===== src/rtl/alu_arb_pkg.sv =====
`default_nettype none
// ============================================================================
// Module   : alu_arb_pkg
// Brief    : Shared widths, FSM state type and opcode helper for alu_arbiter.
// Revision : 1.0 - initial release
// ============================================================================
package alu_arb_pkg;

  localparam int OPW   = 8;
  localparam int SELW  = 3;
  localparam int ADDRW = 4;
  localparam int RESW  = 9;
  localparam int CNTW  = 16;

  localparam logic [SELW-1:0] SEL_MAX = 3'd5;

  typedef enum logic [1:0] {
    IDLE  = 2'd0,
    EXEC  = 2'd1,
    WRITE = 2'd2
  } state_t;

  function automatic logic sel_illegal(input logic [SELW-1:0] sel);
    return (sel > SEL_MAX);
  endfunction

endpackage
`default_nettype wire


===== src/rtl/rr_arb2.sv =====
`default_nettype none
// ============================================================================
// Module   : rr_arb2
// Brief    : Two-way round-robin grant; pointer names the favoured requester.
// Revision : 1.0 - initial release
// ============================================================================
module rr_arb2 (
  input  logic [1:0] valid,
  input  logic       pointer,
  input  logic       advance,
  output logic [1:0] grant
);

  always_comb begin
    grant = 2'b00;
    if (advance) begin
      case (valid)
        2'b01:   grant = 2'b01;
        2'b10:   grant = 2'b10;
        2'b11:   grant = pointer ? 2'b10 : 2'b01;
        default: grant = 2'b00;
      endcase
    end
  end

endmodule
`default_nettype wire


===== src/rtl/alu_arbiter.sv =====
`default_nettype none
// ============================================================================
// Module   : alu_arbiter
// Brief    : Round-robin sharing of one ALU between two requesters, with the
//            result written to a result memory. Define ALU_ARB_STATS_EN to add
//            saturating per-requester grant counters.
// Revision : 1.0 - initial release
// ============================================================================
module alu_arbiter
  import alu_arb_pkg::*;
#(
  parameter int ALU_LAT = 1
) (
  input  logic             clk,
  input  logic             rst,
  input  logic             req0_valid,
  output logic             req0_ready,
  input  logic [OPW-1:0]   req0_a,
  input  logic [OPW-1:0]   req0_b,
  input  logic [SELW-1:0]  req0_sel,
  input  logic [ADDRW-1:0] req0_addr,
  input  logic             req1_valid,
  output logic             req1_ready,
  input  logic [OPW-1:0]   req1_a,
  input  logic [OPW-1:0]   req1_b,
  input  logic [SELW-1:0]  req1_sel,
  input  logic [ADDRW-1:0] req1_addr,
  output logic [OPW-1:0]   alu_a,
  output logic [OPW-1:0]   alu_b,
  output logic [SELW-1:0]  alu_sel,
  input  logic [RESW-1:0]  alu_c,
  output logic             mem_we,
  output logic [ADDRW-1:0] mem_addr,
  output logic [RESW-1:0]  mem_wdata,
  output logic             done0,
  output logic             done1,
  output logic             err
`ifdef ALU_ARB_STATS_EN
  ,
  output logic [CNTW-1:0]  gnt_cnt0,
  output logic [CNTW-1:0]  gnt_cnt1
`endif
);

  localparam int             LATW     = 3;
  localparam logic [LATW-1:0] LAST_CYC = LATW'(ALU_LAT - 1);

  state_t           r_state;
  state_t           w_state_nxt;
  logic             r_ptr;
  logic             r_who;
  logic [OPW-1:0]   r_a;
  logic [OPW-1:0]   r_b;
  logic [SELW-1:0]  r_sel;
  logic [ADDRW-1:0] r_addr;
  logic [RESW-1:0]  r_res;
  logic [LATW-1:0]  r_lat_cnt;

  logic [1:0]       w_grant;
  logic             w_advance;
  logic             w_accept;
  logic             w_last_exec;

  // Grants only in IDLE and never while reset is held, so ready is 0 under rst.
  assign w_advance   = (r_state == IDLE) && !rst;
  assign w_accept    = |w_grant;
  assign w_last_exec = (r_state == EXEC) && (r_lat_cnt == LAST_CYC);

  rr_arb2 u_rr_arb2 (
    .valid   ({req1_valid, req0_valid}),
    .pointer (r_ptr),
    .advance (w_advance),
    .grant   (w_grant)
  );

  always_ff @(posedge clk or posedge rst) begin
    if (rst) begin
      r_state <= IDLE;
    end else begin
      r_state <= w_state_nxt;
    end
  end

  always_comb begin
    w_state_nxt = r_state;
    case (r_state)
      IDLE:    if (w_accept) w_state_nxt = EXEC;
      EXEC:    if (w_last_exec) w_state_nxt = WRITE;
      WRITE:   w_state_nxt = IDLE;
      default: w_state_nxt = IDLE;
    endcase
  end

  always_comb begin
    req0_ready = w_grant[0];
    req1_ready = w_grant[1];
    mem_we     = 1'b0;
    mem_addr   = '0;
    mem_wdata  = '0;
    done0      = 1'b0;
    done1      = 1'b0;
    err        = 1'b0;
    if (r_state == WRITE) begin
      mem_we    = 1'b1;
      mem_addr  = r_addr;
      mem_wdata = r_res;
      done0     = !r_who;
      done1     = r_who;
      err       = sel_illegal(r_sel);
    end
  end

  // The operand latches double as the ALU drive: they change only on accept,
  // so the ALU sees the new operation from the first EXEC cycle and holds it.
  assign alu_a   = r_a;
  assign alu_b   = r_b;
  assign alu_sel = r_sel;

  always_ff @(posedge clk or posedge rst) begin
    if (rst) begin
      r_ptr     <= 1'b0;
      r_who     <= 1'b0;
      r_a       <= '0;
      r_b       <= '0;
      r_sel     <= '0;
      r_addr    <= '0;
      r_res     <= '0;
      r_lat_cnt <= '0;
    end else begin
      if (w_accept) begin
        r_ptr     <= w_grant[0];
        r_who     <= w_grant[1];
        r_a       <= w_grant[1] ? req1_a    : req0_a;
        r_b       <= w_grant[1] ? req1_b    : req0_b;
        r_sel     <= w_grant[1] ? req1_sel  : req0_sel;
        r_addr    <= w_grant[1] ? req1_addr : req0_addr;
        r_lat_cnt <= '0;
      end else if ((r_state == EXEC) && !w_last_exec) begin
        r_lat_cnt <= r_lat_cnt + LATW'(1);
      end
      if (w_last_exec) begin
        r_res <= alu_c;
      end
    end
  end

`ifdef ALU_ARB_STATS_EN
  logic [CNTW-1:0] r_gnt_cnt0;
  logic [CNTW-1:0] r_gnt_cnt1;

  always_ff @(posedge clk or posedge rst) begin
    if (rst) begin
      r_gnt_cnt0 <= '0;
      r_gnt_cnt1 <= '0;
    end else begin
      if (w_grant[0] && (r_gnt_cnt0 != '1)) r_gnt_cnt0 <= r_gnt_cnt0 + CNTW'(1);
      if (w_grant[1] && (r_gnt_cnt1 != '1)) r_gnt_cnt1 <= r_gnt_cnt1 + CNTW'(1);
    end
  end

  assign gnt_cnt0 = r_gnt_cnt0;
  assign gnt_cnt1 = r_gnt_cnt1;
`else
  // Statistics counters are not built in this configuration.
`endif

endmodule
`default_nettype wire


===== config.mk =====
export PLATFORM = ihp-sg13g2
export DESIGN_NAME = alu_arbiter
export DESIGN_NICKNAME = d
export VERILOG_FILES = /design/src/rtl/alu_arb_pkg.sv /design/src/rtl/rr_arb2.sv /design/src/rtl/alu_arbiter.sv
export SDC_FILE = /design/constraint.sdc
export NUM_CORES = 1
export LEC_CHECK = 0
export BUFFER_PORTS_ARGS = -buffer_cell sg13g2_buf_2
export CAP_MARGIN = 20
export CORE_MARGIN = 24
export CORE_UTILIZATION = 48
export DETAILED_ROUTE_END_ITERATION = 10
export GPL_TIMING_DRIVEN = 0
export PLACE_DENSITY_LB_ADDON = 0.12
export SLEW_MARGIN = 10
export SYNTH_ARGS = -nofsm -noshare
export SYNTH_HDL_FRONTEND = slang
export SYNTH_HIERARCHICAL = 1
export SYNTH_SLANG_ARGS = --single-unit
export TNS_END_PERCENT = 100

===== constraint.sdc =====
create_clock -name clk -period 1.4 [get_ports clk]
set_input_delay 0.14 -clock clk [delete_from_list [all_inputs] [get_ports clk]]
set_output_delay 0.14 -clock clk [all_outputs]
set_load 0.02 [all_outputs]

---- Word-level counts from Yosys, hierarchy flattened ----
Cells that the tools add are included.
word-level totals
  register bits ........................... 39
  input bits .............................. 59
  output and inout port bits .............. 38
  logic and storage cells ................. 47
cells by class
  add/subtract/negate cells ............... 1
  $lt $le $gt $ge ......................... 1
  equal/unequal tests ..................... 7
  multiplexer cells ....................... 18
  reductions and logical operators ........ 11
operators with widths
  operator                                              number
  two-way mux 8 bit                                     2
  two-way mux 3 bit                                     3
  two-way mux 9 bit                                     1
  two-way mux 2 bit                                     4
  two-way mux 4 bit                                     2
  equality test 2 bit, second input constant            3
  case mux 2 bit (3 select lines)                       1
  equality test 2 x 1 -> 1 bit, second input constant   2
  two-way mux 1 bit                                     4
  != test 2 bit, second input constant                  2
  case mux 2 bit (2 select lines)                       1
  adder 3 x 1 -> 3 bit, second input constant           1
  greater-than comparator 3 bit, second input constant  1
  logical AND 1 bit                                     3
  zero test 1 bit                                       3
  zero test 3 bit                                       1
  zero test 2 bit                                       1
  AND reduction 2 bit                                   1
  nonzero test 2 bit                                    1
  OR reduction 2 bit                                    1

---- Depth between registers and ports, before layout ----
  depth in word-level cells ............... 6
  gate-level depth with buffers ........... 8
  gate-level depth less buffers ........... 6

---- Hierarchy ----
The synthesis kept the hierarchy.
modules (own cells, without submodules)
  module       instances  cells an instance  area an instance (um^2)  sequential area each (um^2)
  alu_arbiter  1          194                3416.5                   1910.6
  rr_arb2      1          5                  56.2                     0.0

---- Least setup slack after synthesis ----
No wires, ideal clock.
  path type ............................... register to register
  from .................................... reg r_state[0]
  to ...................................... reg r_sel[2], in the netlist alu_sel[2]
  library setup time ...................... 128 ps
  arrival time ............................ 1039 ps
  data required time ...................... 1272 ps
  setup slack ............................. 232 ps
  cell stages (with the launch flop) ...... 9
  buffers on the path ..................... 2
  period minus slack after synthesis ...... 1168 ps
  cells stage by stage .................... dfrbpq_1 > nor3_1 > nand2_2 > a21oi_2 > buf_4 > buf_2 > and2_1 > a21oi_1 > o21ai_1
between the ends
  longest elaborated chain between the ends .. 4
  elaborated cells on any way between the ends .. 5
  those cells by class .................... mux: 2; reduce/logical: 3
RTL lines
  element                 RTL line            RTL
  start, declared         alu_arbiter.sv:48   state_t r_state;
  start signal, assigned  alu_arbiter.sv:80   r_state <= w_state_nxt;
  zero test 2 bit         alu_arbiter.sv:65   assign w_advance = (r_state == IDLE) && !rst;
  logical AND 1 bit       alu_arbiter.sv:65
  net w_advance           alu_arbiter.sv:60   logic w_advance;
  two-way mux 2 bit       rr_arb2.sv:16       if (advance) begin
  net req0_ready          alu_arbiter.sv:17   output logic req0_ready,
  OR reduction 2 bit      alu_arbiter.sv:66   assign w_accept = |w_grant;
  end signal, assigned    alu_arbiter.sv:135  r_sel <= w_grant[1] ? req1_sel : req0_sel;
  end, declared           alu_arbiter.sv:54   logic [SELW-1:0] r_sel;
The timed path passes the listed nets, and every way through them passes these cells.
A chain may end at the register's enable or synchronous reset.

---- Worst setup path after layout ----
  from .................................... reg r_state[0]
  to ...................................... reg r_addr[2]
between the ends
  longest elaborated chain between the ends .. 4
  elaborated cells on any way between the ends .. 5
  those cells by class .................... mux: 2; reduce/logical: 3
RTL lines
  element                                                  RTL line                               RTL
  zero test 2 bit (*)                                      alu_arbiter.sv:65
  logical AND 1 bit (*)                                    alu_arbiter.sv:65
  net w_advance                                            alu_arbiter.sv:60
  two-way mux 2 bit (*)                                    rr_arb2.sv:16
  two-way mux 4 bit or OR reduction 2 bit (tied branches)  alu_arbiter.sv:136, alu_arbiter.sv:66
  end signal, assigned                                     alu_arbiter.sv:136                     r_addr <= w_grant[1] ? req1_addr : req0_addr;
  end, declared                                            alu_arbiter.sv:55                      logic [ADDRW-1:0] r_addr;
Mark *: on every way through the listed nets, which the timed path passes. The rest lies on a longest branch.

==> results.yml <==
run_status:
  status: "finished clean"
place:
  port_buffers: 96
  dp_slack_ns: -0.0905
  gp_congestion: 0.561
  place_area_um2: 4470
  numPlacedInstances: 312
  post-dp-hpwl_um: 7390
pwr:
  power_density_nw_per_um2: 926
  clkPwrFrac: 0.110
  ir_drop_v: 0.00794
  p_comb_frac: 0.341
  sw_frac_of_total: 0.271
  leakage_nw: 163
  p_int_mw: 3.14
  p_sw_mw: 1.17
  pwr-share-seq: 0.549
floorplan:
  nWellTaps: 0
  core_um2: 6740
  dieArea_um2: 17700
  start_util: 0.515
  die_height_um: 133
  die_w_um: 133
  row_count: 21
  io_pins: 97
setup_path:
  crit_fanout: 8
  critPathMaxStageDelay_ns: 0.24
  crit_path_cell_trace: "nor3_2, nand2_2, a21oi_2, buf_2, buf_2, buf_1, buf_2, o21ai_1"
  crit_cells: 8
  reg2reg_from: "r_state[0]$_DFFE_PP0P_"
  slowest_stage: "dfrbpq_1"
  r2r_end: "r_addr[2]$_DFFE_PP0P_"
  reg2reg_slack_ns: 0.10
  startpoint: "r_state[0]$_DFFE_PP0P_"
  reg2reg_depth: 8
  critPathLaunchType: "register"
  required_ns: 1.50
  critPathCaptureType: "register"
  crit_arrival_ns: 1.40
  crit_top_cell: "buf_2"
  path_delay_family: "buffers and inverters"
  critPathKind: "reg -> reg"
  worst-path-buf-inv: 4
layout:
  nets: 386
  instances_no_fill: 326
  drive_gt1_frac: 0.393
  antenna_cells: 0
  design_area_um2: 4650
  syn2layout_area_growth_pct: 33.8
  final_util: 0.689
yosys:
  syn-num-nets: 258
  avgSynthCellArea_um2: 17.5
  syn-cell-area_um2: 3470
  ys_seq_area_frac: 0.550
  synth_flop_cell: "dfrbpq_1"
  yosysWarnings: 4
  synth_cell_type_count: 26
  synthCells: 199
  ys_ff_latch: 39
grt:
  grt_max_degree: 9
  antenna_found_initial: 0
  grt_pass1_vias: 1854
  grt_pass1_wl_um: 12700
  grt_usage: 0.0678
  grt_overflow: 0
job:
  cap_violations: 0
clocking:
  cts_tree: "built"
  hold_buffers: 0
  worstSkewPairLatency_ns: 0.22
  clk_path_buf_depth: 2
  clk_pin_slew_ns: 0.04
  cts-root-buf: "buf_4"
  cts_buffers: 9
  clock_sinks: 39
  cts-htree-levels: 3
detailed_routing:
  ant_nets: 0
  firstDrtPassIters: 4
  drt_wl_total_um: 8740
  wire_per_inst_um: 26.8
  route.detailed.drc: 0
  viasPerCell: 5.40
  drtIter0Drc: 75
  num_vias: 1759
timing:
  max_freq_mhz: 772
  period_needed_ns: 1.30
  worst_pin_slew_ns: 0.226
  report.final.slew_viol_count: 0
  finalSetupTns_ns: 0
  setup_viol: 0
  period_share: 0.925
  layout_setup_ws_ns: 0.105
  hold_viol: 0
  slew_headroom: 0.910
  final.setup_skew_ns: 0.00360
  drv_fanout: 0
hold_path:
  worst_hold_path.num_cells: 3
  hold_path.class: "in -> reg"
  hold_end: "r_addr[3]$_DFFE_PP0P_"
  holdCritStartpoint: "req1_addr[3]"
synth_stat cells (2+ instances only):
| library cell | count | area [um^2] |
|---|---|---|
| mux2_1 | 9 | 163 |
| buf_1 | 4 | 29.0 |
| buf_2 | 4 | 36.3 |
| nor3_1 | 2 | 18.1 |
| nand2_2 | 2 | 21.8 |
| nand2_1 | 25 | 181 |
| buf_4 | 2 | 29.0 |
| nand2b_2 | 2 | 29.0 |
| nor2b_1 | 2 | 18.1 |
| buf_8 | 2 | 47.2 |
| dfrbpq_1 | 39 | 1910 |
| a21oi_2 | 2 | 29.0 |
| o21ai_1 | 24 | 218 |
| a21o_1 | 2 | 25.4 |
| nor2_1 | 2 | 14.5 |
| and2_1 | 37 | 336 |
| inv_1 | 5 | 27.2 |
| a21oi_1 | 26 | 236 |
registers in the layout, summed over array words and instances (netlist names):
register and flops:
r_ptr 1, r_lat_cnt 3, alu_sel 3, alu_a 8
r_addr 4, r_who 1, r_res 9, alu_b 8
r_state 2
through the flow:
| stage | power, mW | hold slack [ns] |
|---|---|---|
| finish | 4.31 | 0.0793 |
| global route | 4.54 | 0.0623 |
| CTS | 4.33 | 0.0684 |
| detailed placement | 3.85 | 0.289 |
| global placement | 3.76 | 0.288 |
| floorplan | 3.25 | 0.239 |
layout by cell type (no fill, tap or decap), drive strengths merged:
master  Yosys  final
dfrbpq     39     39
and3        1      1
a21o        2      2
nand2      27     27
a21oi      28     28
xnor2       1      1
inv         6      7
nand3b      1      1
nor3        3      3
or3         2      2
nor2        2      2
and2       37     37
nand2b      2      2
buf        12    138
nor2b       3      3
mux2        9      9
o21ai      24     24
layer usage:
metal	GRT usage	wire, um	up-vias
Metal1	-	-	952
Metal4	0	112	0
Metal3	0.109	4060	19
Metal5	0	0	-
Metal2	0.169	4570	788
power by group through the flow:
stage	clock network, mW	logic, mW	registers [mW]
2_1_floorplan	0	0.774	2.48
3_3_place_gp	0	1.39	2.37
3_5_place_dp	0	1.47	2.38
4_1_cts	0.485	1.47	2.37
5_1_grt	0.524	1.60	2.41
6_report	0.472	1.47	2.36
worst max-delay path by stage:
stage	endpoint	slack, ns
floorplan	alu_sel[2]$_DFFE_PP0P_	0.23
global placement	alu_sel[0]$_DFFE_PP0P_	0.07
detailed placement	r_addr[2]$_DFFE_PP0P_	-0.09
CTS	r_addr[2]$_DFFE_PP0P_	0.04
global route	mem_addr[1]	-0.0008
finish	r_addr[2]$_DFFE_PP0P_	0.10
cells by family after synthesis:
group,share of synthesized area
AND/OR/NAND/NOR,0.202
XOR/XNOR,0.00418
buffers and inverters,0.0507
multiplexers,0.0470
AO/OA/AOI/OAI,0.146
flip-flops,0.550
final cells by class:
| class | instances | area, um^2 |
|---|---|---|
| Fill cell | 330 | 2100 |
| Sequential cell | 39 | 1910 |
| Multi-Input combinational cell | 142 | 1390 |
| Timing Repair Buffer | 117 | 1030 |
| Buffer | 12 | 142 |
| Clock buffer | 9 | 131 |
| Inverter | 6 | 34.5 |
| Clock inverter | 1 | 5.44 |
worst min-delay path: cells and delay by family:
kind | cells | cell delay, ns
AOI/OAI and AO/OA | 1 | 0.04
buffers and inverters | 1 | 0.06
and+or+nand+nor | 1 | 0.04
what timing repair did:
action                                  in CTS  in global routing
hold endpoints to repair                     0                  0
endpoints found under the setup margin      16                 24
resized for setup                            3                  2
setup buffers                                0                  4
Note: power is estimated with default switching activity, not from simulation.
